## src/rtl/lcd_msg_pkg.sv

```systemverilog
// Shared constants, state encoding and message ROM for the LCD message composer.
// The ROM is a pure function so that the composer reads it combinationally with no storage.
package lcd_msg_pkg;

   localparam int NUM_MSGS      = 8;
   localparam int MSG_W         = $clog2(NUM_MSGS);
   localparam int ADDR_W        = 5;
   localparam int BUF_DEPTH     = 32;
   localparam int TIME_BASE_DEF = 27;

   localparam logic [7:0] SPACE = 8'h20;
   localparam logic [7:0] COLON = 8'h3A;
   localparam logic [7:0] QMARK = 8'h3F;
   localparam logic [7:0] ZERO  = 8'h30;

   typedef enum logic [1:0] {
      ST_INIT   = 2'd0,
      ST_IDLE   = 2'd1,
      ST_COPY   = 2'd2,
      ST_DIGITS = 2'd3
   } state_t;

   function automatic logic msg_timed(input logic [MSG_W-1:0] idx);
      return idx == MSG_W'(1);
   endfunction

   // Only row 1 holds text; row 2 is blank so the timer field starts from spaces.
   function automatic logic [7:0] msg_char(input logic [MSG_W-1:0] idx,
                                           input logic [ADDR_W-1:0] pos);
      logic [127:0] row;
      case (idx)
         3'd0:    row = {"ENTER CODE", {6{SPACE}}};
         3'd1:    row = {"LOCKED", {10{SPACE}}};
         3'd2:    row = {"OPEN", {12{SPACE}}};
         3'd3:    row = {"WRONG CODE", {6{SPACE}}};
         3'd4:    row = {"SET NEW CODE", {4{SPACE}}};
         default: row = {16{SPACE}};
      endcase
      if (pos[4]) return SPACE;
      return row[{4'd15 - pos[3:0], 3'b000} +: 8];
   endfunction

   function automatic logic [7:0] bcd_char(input logic [3:0] nib);
      return (nib > 4'd9) ? QMARK : ZERO + {4'h0, nib};
   endfunction

endpackage

```

## src/rtl/lcd_char_buffer.sv

```systemverilog
// 32x8 display character store: one synchronous write port, one asynchronous read port.
module lcd_char_buffer
   import lcd_msg_pkg::*;
(
   input  logic              clk,
   input  logic              we,
   input  logic [ADDR_W-1:0] waddr,
   input  logic [7:0]        wdata,
   input  logic [ADDR_W-1:0] raddr,
   output logic [7:0]        rdata
);

   logic [7:0] mem_q [BUF_DEPTH];

   always_ff @(posedge clk) begin
      if (we) mem_q[waddr] <= wdata;
   end

   assign rdata = mem_q[raddr];

endmodule

```

## src/rtl/lcd_msg_composer.sv

```systemverilog
// Fills the LCD character buffer from the message ROM and overlays an MM:SS timer
// field on timed messages; the LCD controller reads the buffer combinationally.
module lcd_msg_composer
   import lcd_msg_pkg::*;
#(
   parameter int         TIME_BASE = TIME_BASE_DEF,
   parameter logic [7:0] FILL_CHAR = SPACE
) (
   input  logic             clk,
   input  logic             rst_n,
   input  logic [MSG_W-1:0] msg_sel,
   input  logic             msg_load,
   input  logic [15:0]      digits,
   input  logic             digits_valid,
   input  logic [4:0]       rd_addr,
   output logic [7:0]       rd_data,
   output logic             busy,
   output logic             load_done
);

   localparam logic [ADDR_W-1:0] TB_ADDR  = ADDR_W'(TIME_BASE);
   localparam logic [ADDR_W-1:0] LAST_POS = ADDR_W'(BUF_DEPTH - 1);
   localparam logic [ADDR_W-1:0] LAST_DIG = ADDR_W'(4);

   state_t            state_q, state_d;
   logic [ADDR_W-1:0] addr_q, addr_d;
   logic [MSG_W-1:0]  msg_q, msg_d;
   logic              timed_q, timed_d;
   logic [15:0]       digits_q, digits_d;
   logic              pend_copy_q, pend_copy_d;
   logic              pend_dig_q, pend_dig_d;
   logic              from_copy_q, from_copy_d;
   logic              load_done_q, load_done_d;

   logic              we;
   logic [ADDR_W-1:0] waddr;
   logic [7:0]        wdata;
   logic              leave;

   always_comb begin
      state_d     = state_q;
      addr_d      = addr_q;
      msg_d       = msg_q;
      timed_d     = timed_q;
      digits_d    = digits_q;
      pend_copy_d = pend_copy_q;
      pend_dig_d  = pend_dig_q;
      from_copy_d = from_copy_q;
      load_done_d = 1'b0;
      we          = 1'b0;
      waddr       = addr_q;
      wdata       = FILL_CHAR;
      leave       = 1'b0;

      // Requests are always latched; the state decides whether they act now or wait.
      if (msg_load) begin
         msg_d   = msg_sel;
         timed_d = msg_timed(msg_sel);
      end
      if (digits_valid) digits_d = digits;

      case (state_q)
         ST_INIT: begin
            we = 1'b1;
            if (msg_load)     pend_copy_d = 1'b1;
            if (digits_valid) pend_dig_d  = 1'b1;
            addr_d = addr_q + 1'b1;
            if (addr_q == LAST_POS) leave = 1'b1;
         end
         ST_IDLE: begin
            addr_d = '0;
            if (msg_load) begin
               state_d = ST_COPY;
            end else if (digits_valid && timed_q) begin
               state_d     = ST_DIGITS;
               from_copy_d = 1'b0;
            end
         end
         ST_COPY: begin
            we     = 1'b1;
            wdata  = msg_char(msg_q, addr_q);
            addr_d = addr_q + 1'b1;
            if (msg_load) begin
               addr_d = '0;
            end else if (addr_q == LAST_POS) begin
               addr_d     = '0;
               pend_dig_d = 1'b0;
               if (timed_q) begin
                  state_d     = ST_DIGITS;
                  from_copy_d = 1'b1;
               end else begin
                  state_d     = ST_IDLE;
                  load_done_d = 1'b1;
               end
            end
         end
         ST_DIGITS: begin
            we    = 1'b1;
            waddr = TB_ADDR + addr_q;
            case (addr_q)
               5'd0:    wdata = bcd_char(digits_q[15:12]);
               5'd1:    wdata = bcd_char(digits_q[11:8]);
               5'd2:    wdata = COLON;
               5'd3:    wdata = bcd_char(digits_q[7:4]);
               default: wdata = bcd_char(digits_q[3:0]);
            endcase
            if (msg_load)     pend_copy_d = 1'b1;
            if (digits_valid) pend_dig_d  = 1'b1;
            addr_d = addr_q + 1'b1;
            if (addr_q == LAST_DIG) begin
               load_done_d = from_copy_q;
               leave       = 1'b1;
            end
         end
         default: state_d = ST_INIT;
      endcase

      // Pending copy wins over pending digits when an operation finishes.
      if (leave) begin
         addr_d = '0;
         if (pend_copy_d) begin
            state_d     = ST_COPY;
            pend_copy_d = 1'b0;
            pend_dig_d  = 1'b0;
         end else if (pend_dig_d && timed_d) begin
            state_d     = ST_DIGITS;
            from_copy_d = 1'b0;
            pend_dig_d  = 1'b0;
         end else begin
            state_d    = ST_IDLE;
            pend_dig_d = 1'b0;
         end
      end
   end

   always_ff @(posedge clk) begin
      if (!rst_n) begin
         state_q     <= ST_INIT;
         addr_q      <= '0;
         msg_q       <= '0;
         timed_q     <= 1'b0;
         digits_q    <= 16'h0000;
         pend_copy_q <= 1'b0;
         pend_dig_q  <= 1'b0;
         from_copy_q <= 1'b0;
         load_done_q <= 1'b0;
      end else begin
         state_q     <= state_d;
         addr_q      <= addr_d;
         msg_q       <= msg_d;
         timed_q     <= timed_d;
         digits_q    <= digits_d;
         pend_copy_q <= pend_copy_d;
         pend_dig_q  <= pend_dig_d;
         from_copy_q <= from_copy_d;
         load_done_q <= load_done_d;
      end
   end

   assign busy      = (state_q != ST_IDLE);
   assign load_done = load_done_q;

   lcd_char_buffer u_buf (
      .clk   (clk),
      .we    (we),
      .waddr (waddr),
      .wdata (wdata),
      .raddr (rd_addr),
      .rdata (rd_data)
   );

endmodule

```

## config.mk

```make
export PLATFORM = ihp-sg13g2
export DESIGN_NAME = lcd_msg_composer
export DESIGN_NICKNAME = d
export VERILOG_FILES = /design/src/rtl/lcd_msg_pkg.sv /design/src/rtl/lcd_char_buffer.sv /design/src/rtl/lcd_msg_composer.sv
export SDC_FILE = /design/constraint.sdc
export NUM_CORES = 1
export LEC_CHECK = 0
export BUFFER_PORTS_ARGS = -buffer_cell sg13g2_buf_4
export CORE_MARGIN = 22
export CORE_UTILIZATION = 50
export DETAILED_ROUTE_END_ITERATION = 8
export PLACE_DENSITY = 0.72
export SYNTH_ARGS = -nofsm -noshare
export SYNTH_HDL_FRONTEND = slang
export SYNTH_SLANG_ARGS = --single-unit
```

## constraint.sdc

```tcl
create_clock -name clk -period 2.35 [get_ports clk]
set_clock_uncertainty 0.1 [all_clocks]
set_input_delay 0.47 -clock clk [delete_from_list [all_inputs] [get_ports clk]]
set_output_delay 0.47 -clock clk [all_outputs]
set_load 0.005 [all_outputs]
```

**Word level (Yosys, flattened, before mapping)**

Memories as Yosys holds them, arrays and structs flattened.
Index checks and enable logic that the tools add are counted.

- Latch bits: 0
- Output and inout port bits: 10
- Logic and storage cells: 102
- Bits of input ports: 28
- Memory bits (writable): 256
- ROM bits: 0
- Flip-flop bits (word level): 31
- Memories: 1

Memories:

| memory | depth | bits a word | read ports | clocked after Yosys merged registers in | wr ports | line | source |
|---|---|---|---|---|---|---|---|
| u_buf.mem_q | 32 | 8 | 1 | 0 | 1 | lcd_char_buffer.sv:13 | `logic [7:0] mem_q [BUF_DEPTH];` |

- $mul: 0
- $lt $le $gt $ge: 4
- Bitwise operators: 1
- Shifts and indexed selects: 1
- Div/mod/pow operators: 0
- Equal/unequal tests: 17
- Muxes and demuxes: 52
- Reductions and logical operators: 10
- Add/subtract/negate cells: 7

Operators by type and width:

| kind | number |
|---|---|
| 127-bit case mux with 5 select lines | 1 |
| 128-bit 2-to-1 mux | 1 |
| 128-bit by 8-bit indexed part select with 8-bit output | 1 |
| 6-bit by 4-bit adder with 7-bit output, first input constant | 4 |
| 7-bit 2-to-1 mux | 4 |
| 7-bit case mux with 4 select lines | 1 |
| 1-bit 2-to-1 mux | 25 |
| 4-bit greater-than comparator, second input constant | 4 |
| 2-bit 2-to-1 mux | 8 |
| 8-bit 2-to-1 mux | 2 |
| 8-bit case mux with 2 select lines | 1 |
| 5-bit 2-to-1 mux | 3 |
| 5-bit case mux with 3 select lines | 1 |
| 5-bit by 2-bit equality test with 1-bit output, second input constant | 2 |
| 1-bit case mux with 2 select lines | 4 |
| 3-bit by 1-bit equality test with 1-bit output, second input constant | 2 |
| 3-bit by 2-bit equality test with 1-bit output, second input constant | 2 |
| 3-bit != test, second input constant | 2 |
| 5-bit by 1-bit adder with 5-bit output, second input constant | 1 |
| 5-bit adder, first input constant | 1 |
| 5-bit by 1-bit equality test with 1-bit output, second input constant | 1 |
| 5-bit by 3-bit equality test with 1-bit output, second input constant | 1 |
| 5-bit equality test, second input constant | 1 |
| 5-bit logical NOT | 1 |
| other kinds (15) | 18 |

**Longest topological paths before layout**

Gate-level depths: netlist of run 1.

- Word-level depth: 8
- Mapped depth: 10

**Modules after synthesis**

A second synthesis of run 1 with hierarchy kept.

- Cell total of the unflattened synthesis: 1146
- Area total of the unflattened synthesis: 26903.5 sq um

By module, submodules not included:

| module | instances | cells each | sequential area each (sq um) | area an instance (sq um) |
|---|---|---|---|---|
| lcd_char_buffer | 1 | 808 | 12541.1 | 22531.2 |
| lcd_msg_composer | 1 | 338 | 1518.7 | 4372.3 |

**Worst setup path after synthesis of run 1**

No wires, ideal clock.

- Path type: input -> output
- Start point: in rd_addr[2]
- End point: out rd_data[0]
- Cell stages on the path: 6
- Path slack: 0.295 ns
- Arrival: 1.485 ns
- Path through: buf_1 > buf_2 > buf_2 > mux4_1 > mux4_1 > mux2_1

- Longest elaborated chain between the ends: 1

RTL lines:

| item | line | source |
|---|---|---|
| from (decl) | lcd_msg_composer.sv:15 | `input logic [4:0] rd_addr,` |
| memory read 32 x 8 bit | - |  |
| to (decl) | lcd_msg_composer.sv:16 | `output logic [7:0] rd_data,` |

Every way passes these cells.

**Worst setup path in the final report of run 1**

Ends and elaborated chain as after synthesis.

==> results.txt, run 1 <==
* Synth warnings: 1
- In this run, CTS created clock tree buffers numbering 41.
- The routed design uses 19.0 mm of Metal3 wire.
- For this run, the total global-route usage over all layers was measured as 0.0818.
* Count of clock tree sinks: 255
* Fin worst setup slack: 0.200 ns
- Slew Limit Headroom: 0.724
- WL Metal4: 824 um
* Destination of the worst register-to-register timing path: u_buf.mem_q[21][0]
- In this run the post-CTS setup repair buffer count came out at 0.
- STA classifies the critical path endpoint as an output port.
* Final GP Congestion: 0.510
* R2r setup slk: 0.30 ns
- Largest net degree at the start of global routing: 9
- Power spread over the standard cell area amounts to 371 nW/um^2.
* Die height: 262 um
- Cell type of the slowest stage on the worst timing path: mux4_1
- Measured in cells, the most critical reg-to-reg path has a length of 7.
- Min Clock Period, post-route: 2.15 ns
* Final Hold Viols: 0
* Classification of the worst setup path: in -> out
- Of the synthesized area, sequential elements account for 0.526.
- In this run the worst path has a maximum fanout of 8.
- Post-placement worst setup slack: 0.190 ns
- The most critical setup path has its startpoint at rd_addr[2].
- In this run, post-CTS repair resized a total of 0 instances.
- Reg-to-reg critical path startpoint: addr_q[0]
- Share of post-route cells with drive strength above 1: 0.0954
- Port buffer count: 36
- Pins over their fanout limit: 0
- After technology mapping, the gate count stands at 1062.
- For this run, the top clock speed supported by timing is 465 MHz.
- Unrepaired setup endpoints after global routing: no
- The die covers 68600 um^2.
- The first global-routing pass estimated 65.1 mm of wire.
- Overflow left after global routing: 0
* Cell breakdown of the critical path: buf_4 -> buf_8 -> buf_2 -> mux4_1 -> mux4_1 -> mux2_1 -> buf_4
- 38 I/O pins were placed.
* Site row count: 57
- In the global route stage, Metal3 resource usage came out at 0.132.
- Total Routed Length: 42.6 mm
- Category of the worst setup path launch point: input port
* Deepest level of the CTS H-tree: 3
- At the worst endpoint, the arrival time is 1.58 ns.
* Via-to-Cell Ratio: 6.09
* Max VDD drop: 10300 uV
- For this design, the CTS-stage hold fixing added 0 buffers.
- In the final design database the tool counted 1434 nets.
- Summing every instance area after synthesis gives 23700 um^2.
* Vias after detailed routing: 8554
- In the synthesized netlist the dominant register cell turns out to be dfrbpq_1.
* TritonCTS clock tree: done
* Diode insertion count for antenna repair: 0
- Dividing the final minimum period by the clock period gives 0.915.
- Metal2 Wirelength: 22.8 mm
* Worst slew pin tran: 0.692 ns
- In this run the worst hold path is classified as reg -> reg.
- Count of TritonRoute iterations in the first routing pass: 4
- Relative to the synthesized area, the layout overhead comes to 15.4%.
- Horizontal extent of the die: 262 um
* DRC marker count from the first detailed-route iteration: 433
- The final count of pins violating max slew came to 0.
* Count of final setup violators: 0
* Area of the core: 46800 um^2
- The HPWL after detailed placement is 32.5 mm.
- CTS clk-pin slew, worst paths: 0.02 ns
- At the worst endpoint, the required time is 1.78 ns.
- In this run the clock root is driven by a buf_8.
- Number of antenna violations at the first check in global routing: 0
- GR Layer Usage Metal4: 0.000697
- Clock tree buffer depth: 3
* Routed wire length per instance: 30.3 um
* Insertion delay of the later-clocked pin in the worst-skew pair: 0.30 ns
- Count of filler cells inserted in the layout: 2315
* Number of remaining DRC errors: 0
- Max-cap check violation count: 0
- Post-synthesis area per instance: 22.3 um^2
- Final ANT Viol Nets: 0
* GRT Metal2 Usage: 0.202
* Via count of the first global-routing pass: 9062
- Max stage delay on crit path: 0.29 ns
- With fillers left out, the area of the finished cells amounts to 27400 um^2.
* Worst setup endpoint: rd_data[0]
- In the layout the commonest cells are 255 x dfrbpq_1, 255 x tiehi, 163 x mux2_1.
- The design received a total of 0 well taps at floorplan.
- Summing all multi-input logic gate instances after layout gives 9770 um^2.
- Initial cell density of the core: 0.506
- The flow ran to the end, and the final reports show no timing, DRC or antenna violations.
* Area after DPL: 25700 um^2
- The sequential cells in the finished layout cover a total of 12500 um^2.
- The analysis attributes to cell leakage a power of 1390 nW.
- Setup_tns: 0 ns
* Count of unique library cells instantiated by Yosys: 42
- Number of synthesized register bits: 255
- Routing layer with the top usage in global route: Metal2
[registers in the layout, summed over array words and instances (netlist names), 2 cells and up]
signal / cells
addr_q: 5
digits_q: 16
msg_q: 3
u_buf.mem_q: 224
state_q: 2
[per-layer routing]
metal / up-vias / part of all wire
Metal1: 4458 / -
Metal2: 3936 / 0.53
Metal3: 160 / 0.45
Metal4: 0 / 0.019
Metal5: - / 0
[worst min path at each step]
| stage | startpoint | end | cells past startpoint |
|---|---|---|---|
| floorplan | u_buf.mem_q[20][6] | u_buf.mem_q[20][6] | 1 |
| global placement | u_buf.mem_q[24][6] | u_buf.mem_q[24][6] | 1 |
| detailed placement | u_buf.mem_q[18][6] | u_buf.mem_q[18][6] | 1 |
| CTS | u_buf.mem_q[18][6] | u_buf.mem_q[18][6] | 1 |
| global route | u_buf.mem_q[15][6] | u_buf.mem_q[15][6] | 1 |
| finish | u_buf.mem_q[18][6] | u_buf.mem_q[18][6] | 1 |
[cells in the mapped netlist (3+ instances only)]
| cell type | number | area share |
|---|---|---|
| a21oi_1 | 66 | 0.025 |
| or2_1 | 15 | 0.0057 |
| buf_8 | 16 | 0.016 |
| a21o_1 | 3 | 0.0016 |
| nand2b_2 | 3 | 0.0018 |
| nor4_1 | 5 | 0.0023 |
| buf_2 | 31 | 0.012 |
| nand2_2 | 12 | 0.0055 |
| nor2b_1 | 40 | 0.015 |
| nand3b_1 | 4 | 0.0021 |
| nor3_1 | 15 | 0.0057 |
| inv_4 | 3 | 0.0014 |
| a22oi_1 | 17 | 0.0078 |
| and2_1 | 27 | 0.010 |
| nand4_1 | 3 | 0.0014 |
| mux2_1 | 163 | 0.12 |
| xnor2_1 | 7 | 0.0043 |
| buf_1 | 27 | 0.0083 |
| nand2_1 | 44 | 0.013 |
| o21ai_1 | 43 | 0.016 |
| or3_1 | 4 | 0.0021 |
| nand3_1 | 5 | 0.0019 |
| buf_4 | 26 | 0.016 |
| dfrbpq_1 | 255 | 0.53 |
| mux4_1 | 68 | 0.11 |
| nand2b_1 | 43 | 0.016 |
| a221oi_1 | 12 | 0.0073 |
| inv_1 | 17 | 0.0039 |
| nor2_2 | 9 | 0.0041 |
| nor2_1 | 61 | 0.019 |
[logic make-up after synthesis]
| group | Yosys count | synth area share |
|---|---|---|
| muxes | 231 | 0.234 |
| and+or+nand+nor | 299 | 0.113 |
| other | 2 | 0.000612 |
| buffers and inverters | 123 | 0.0613 |
| DFF | 255 | 0.526 |
| AOI/OAI and AO/OA | 144 | 0.0602 |
| xor gates and xnor gates | 8 | 0.00489 |
[through the flow]
step / utilization / instances / power (mW) / hold WS, ns
finish: 0.584 / 1405 / 10.2 / 0.169
global route: 0.584 / 1405 / 10.4 / 0.185
CTS: 0.584 / 1405 / 10.2 / 0.174
detailed placement: 0.549 / 1363 / 6.71 / 0.167
global placement: 0.549 / 1363 / 6.70 / 0.163
floorplan: - / 1316 / 6.59 / 0.154
[worst max-delay path: cells and delay by family]
kind,cells,cell delay [ns]
mux,3,0.63
buf+inv,4,0.48
[power breakdown]
group / internal (mW) / switching [mW]
registers: 6.02 / 0.0571
clock network: 2.26 / 1.22
logic: 0.304 / 0.293
total: 8.58 / 1.57
[final cells by class]
type	count	share of cell area
repair buffers	149	0.0531
inverters	21	0.00484
clock buffers	41	0.0608
flip-flops and latches	255	0.456
multi-input cells	682	0.357
clock inverters	1	0.000199
tie cells	256	0.0679
No activity file was read; power rests on OpenSTA's default activity.
==> run 2, diff against run 1 <==
--- a/config.mk
+++ b/config.mk
@@ -9,7 +9,8 @@
 export CORE_MARGIN = 22
 export CORE_UTILIZATION = 50
 export DETAILED_ROUTE_END_ITERATION = 8
-export PLACE_DENSITY = 0.72
+export PLACE_DENSITY = 0.71
 export SYNTH_ARGS = -nofsm -noshare
 export SYNTH_HDL_FRONTEND = slang
+export SYNTH_HIERARCHICAL = 1
 export SYNTH_SLANG_ARGS = --single-unit
==> run 2 against run 1 <==
Register-to-register slack lost 0.08 ns; synthesized cell count grew 7.9%; routed wire length grew 11%; worst hold slack gained 0.038 ns; combinational power grew to 2.9 times the previous value; clock-buffer cell count grew 8; global-route usage is essentially flat; maximum frequency shrank 1.1%; via count grew 8.4%; critical path type unchanged.
==> results.txt, run 2 <==
* Status: finished, final reports clean (unchanged)
- The sink count of the clock tree is 287 (was 255).
- The initial antenna violation count is 0 (unchanged).
- The final clock period utilization by the worst path came to 0.925 (was 0.915).
- The library cell with the largest summed area after synthesis is dfrbpq_1 (unchanged).
- Most repeated library cell on the critical path: buf_4
- Deepest level of the CTS H-tree: 3 (unchanged)
- Biggest regs: u_buf/mem_q: 256 flops, digits_q: 16 flops, addr_q: 5 flops (was u_buf.mem_q: 224 flops, digits_q: 16 flops, addr_q: 5 flops)
- The post-route DRC violation count is 0 (unchanged).
- The diode insertion count for antenna repair came to 0 (unchanged).
- R2r setup slk: 0.22 ns (was 0.30 ns)
- The kind of cell with the highest combined delay on the critical path was buffers and inverters (was multiplexers).
* Synth warnings: 4 (was 1)
* Final GP Congestion: 0.492 (was 0.510)
- The die outline area is 76200 um^2 (was 68600 um^2).
- The startpoint class of the critical path was an input port (unchanged).
- Max stage delay on crit path: 0.23 ns (was 0.29 ns)
- Hold Crit Start: digits_q[4] (was u_buf.mem_q[18][6])
- List of most frequent post-synthesis cells: 287 x dfrbpq_1, 257 x mux2_1, 65 x mux4_1, 65 x o21ai_1, 58 x nor2_1 (was 255 x dfrbpq_1, 163 x mux2_1, 68 x mux4_1).
- Area overhead of the layout relative to synthesis: 15.0% (was 15.4%)
- The depth of the worst register-to-register path was 9 (was 7).
- Area of the core: 53500 um^2 (was 46800 um^2)
- The placed wire-length estimate is 35.5 mm (was 32.5 mm).
- The number of cells after detailed placement came to 1482 (was 1363).
- The maximum clock insertion buffer count is 3 (unchanged).
* Reg-to-reg critical path startpoint: addr_q[0] (unchanged)
* Initial cell density of the core: 0.503 (was 0.506)
* Setup_tns: 0 ns (unchanged)
* Via count of the first global-routing pass: 10100 (was 9062)
* Unrepaired setup endpoints after global routing: no (unchanged)
- Post-CTS Setup Inserts: 0 (unchanged)
* Most frequent cells in the layout: 287 x dfrbpq_1, 287 x tiehi, 257 x mux2_1 (was 255 x dfrbpq_1, 255 x tiehi, 163 x mux2_1)
- The tap cell instance count is 0 (unchanged).
- Destination of the worst register-to-register timing path: u_buf/mem_q[16][4] (was u_buf.mem_q[21][0])
- The largest register by flop count is u_buf/mem_q (was u_buf.mem_q).
- The top-level I/O count came to 38 (unchanged).
- The category of the most critical setup path is in -> out (unchanged).
* Port buffer count: 37 (was 36)
- The number of instances in the synthesized netlist is 1146 (was 1062).
- The count of max-cap constraint violations came to 0 (unchanged).
- The violation count after the first detailed-route iteration came to 393 (was 433).
- The startpoint of the most critical setup path is rd_addr[0] (was rd_addr[2]).
* Number of synthesized register bits: 287 (was 255)
- The final count of pins violating max slew came to 0 (unchanged).
- Root Buffer: buf_8 (unchanged)
- The detailed-routing iteration count for the pre-antenna-repair pass is 5 (was 4).
- The first-pass GRT wire length is 72.9 mm (was 65.1 mm).
* HP Class: reg -> reg (unchanged)
- The width of the die came to 276 um (was 262 um).
- Hold path cells: 2 (was 1)
- The routed length per instance is 30.8 um (was 30.3 um).
* Buffering stage count on the worst path with inverters included: 4 (unchanged)
- Share of post-route cells with drive strength above 1: 0.0914 (was 0.0954)
- Cell types with the largest area share after synthesis: dfrbpq_1 52%, mux2_1 17%, mux4_1 9.2%, buf_8 2.9%, o21ai_1 2.2% (was dfrbpq_1 53%, mux2_1 12%, mux4_1 11%, a21oi_1 2.5%, nor2_1 1.9%)
- The worst ir drop on vdd is 6560 uV (was 10300 uV).
- The total clock buffers created by CTS came to 45 (was 41).
- The per-cell via count in the routed design is 6.05 (was 6.09).
* Post-synthesis area per instance: 23.5 um^2 (was 22.3 um^2)
- Final Hold Viols: 0 (unchanged)
- Slew Limit Headroom: 0.806 (was 0.724)
* Maximum net fanout on the critical path: 8 (unchanged)
- Site row count: 61 (was 57)
- The CTS tree was done (unchanged).
- The cell area after synthesis is 26900 um^2 (was 23700 um^2).
- Cell type of the slowest stage on the worst timing path: nor4_2 (was mux4_1)
- The worst-case setup margin in the final layout was 0.176 ns (was 0.200 ns).
- Vias after detailed routing: 9275 (was 8554)
* Total Routed Length: 47.1 mm (was 42.6 mm)
- Share of Yosys cell area claimed by the top area cell type: 0.523 (was 0.526)
- The total routing resource utilization after global routing came to 0.0822 (was 0.0818).
* Die height: 276 um (was 262 um)
- The total leakage power is 1610 nW (was 1390 nW).
- Required time of the critical path: 1.78 ns (about the same)
- Post-placement worst setup slack: 0.186 ns (was 0.190 ns)
* Number of resized instances in the post-cts repair step: 0 (unchanged)
- The hold buffer count at CTS was 0 (unchanged).
- The final critical delay including setup and external delays is 2.17 ns (was 2.15 ns).
- The maximum number of pins on one net before global-route repair came to 33 (was 9).
- The aggregate global routing overflow was 0 (unchanged).
- The unique cell type count in the Yosys netlist came to 39 (was 42).
* Post-route non-filler standard cell count: 1532 (was 1405)
- The fmax came to 460 MHz (was 465 MHz).
* CTS clk-pin slew, worst paths: 0.03 ns (was 0.02 ns)
- Number of flip-flops in the largest register: 256 (was 224)
* Pins over their fanout limit: 0 (unchanged)
* Worst slew pin tran: 0.487 ns (was 0.692 ns)
- Cell breakdown of the critical path: buf_4 -> buf_8 -> buf_1 -> mux4_1 -> or2_1 -> o21ai_1 -> nor4_2 -> buf_4 (was buf_4 -> buf_8 -> buf_2 -> mux4_1 -> mux4_1 -> mux2_1 -> buf_4).
- The ratio of total power to cell area is 432 nW/um^2 (was 371 nW/um^2).
- Hold EP: digits_q[4] (was u_buf.mem_q[18][6])
- Top-count cell post-synth: dfrbpq_1 (unchanged)
- Endpoint type of the worst setup path: output port (unchanged)
- Insertion delay of the later-clocked pin in the worst-skew pair: 0.31 ns (was 0.30 ns)
* Dominant synthesized flop cell: dfrbpq_1 (unchanged)
- Portion of the post-synthesis area used by sequential elements: 0.523 (was 0.526)
* Net count, final: 1557 (was 1434)
- The total setup violations reported at the end of the flow came to 0 (unchanged).
- Final ANT Viol Nets: 0 (unchanged)
* Count of filler cells inserted in the layout: 2655 (was 2315)
* Worst path arrival time: 1.60 ns (was 1.58 ns)
==> run 2: changes by cell type after synthesis, sizes merged, moves of 9 or more <==
cell and change:
and2 -21, nand2 -10, or2 +13, o21ai +22
nand3b +9, buf +15, dfrbpq +32, a21oi -18
nor2b -25, mux2 +94
==> run 2: cell type report <==
type / instances / area (um^2) / share of cell area
multi-input combinational: 726 / 11000 / 0.356
tie: 288 / 2090 / 0.0676
sequential: 287 / 14100 / 0.455
clock buffer: 49 / 2030 / 0.0655
inverter: 13 / 70.8 / 0.00229
clock inverter: 1 / 5.44 / 0.000176
timing repair buffer: 168 / 1670 / 0.0540
==> run 2: through the flow <==
step / hold slack [ns] / power [mW] / cell area (um^2) / util
2_1_floorplan: 0.181 / 8.82 / 29000 / -
3_3_place_gp: 0.197 / 9.18 / 28900 / 0.541
3_5_place_dp: 0.205 / 9.22 / 28900 / 0.541
4_1_cts: 0.197 / 13.4 / 30900 / 0.579
5_1_grt: 0.203 / 13.7 / 30900 / 0.579
6_report: 0.208 / 13.4 / 30900 / 0.579
==> run 2: cells by family (layout without fill, tap and decap cells) <==
logic type | count (synthesis) | in the layout | share of synthesized area
compound gates | 139 | 139 | 0.0502
buf+inv | 130 | 231 | 0.0674
simple gates | 253 | 253 | 0.0871
other cells | 3 | 288 | 0.000809
flops | 287 | 287 | 0.523
mux | 322 | 322 | 0.265
xor+xnor | 12 | 12 | 0.00647
==> run 2: how the worst max path moves through the flow <==
stage                          to  slack [ns]  depth (start not counted)
6_report               rd_data[7]        0.18                          8
5_1_grt        u_buf/mem_q[22][0]        0.02                          9
4_1_cts                rd_data[2]        0.18                          8
3_5_place_dp           rd_data[7]        0.19                          8
3_3_place_gp           rd_data[2]        0.18                          8
2_1_floorplan          rd_data[4]        0.68                          5
==> run 2: worst reg2reg max path, stage delays in order, from the launching register on <==
cell and delay, ns:
dfrbpq_1 0.23, or2_1 0.24, a21oi_1 0.16, nand2_1 0.09, xnor2_1 0.21, nor2b_1 0.26, nand2b_2 0.12, nor2_1 0.08
buf_1 0.29, mux2_1 0.23
==> run 2: metal layers <==
metal / vias up / GRT usage / wire length [um]
Metal5: - / 0 / 0
Metal4: 0 / 0.00249 / 1160
Metal3: 187 / 0.134 / 21500
Metal2: 4207 / 0.199 / 24500
Metal1: 4881 / - / -
==> run 2: where the power goes <==
part           switching (mW)  internal, mW
clock                    1.43          2.74
combinational           0.906         0.840
sequential              0.185          7.25
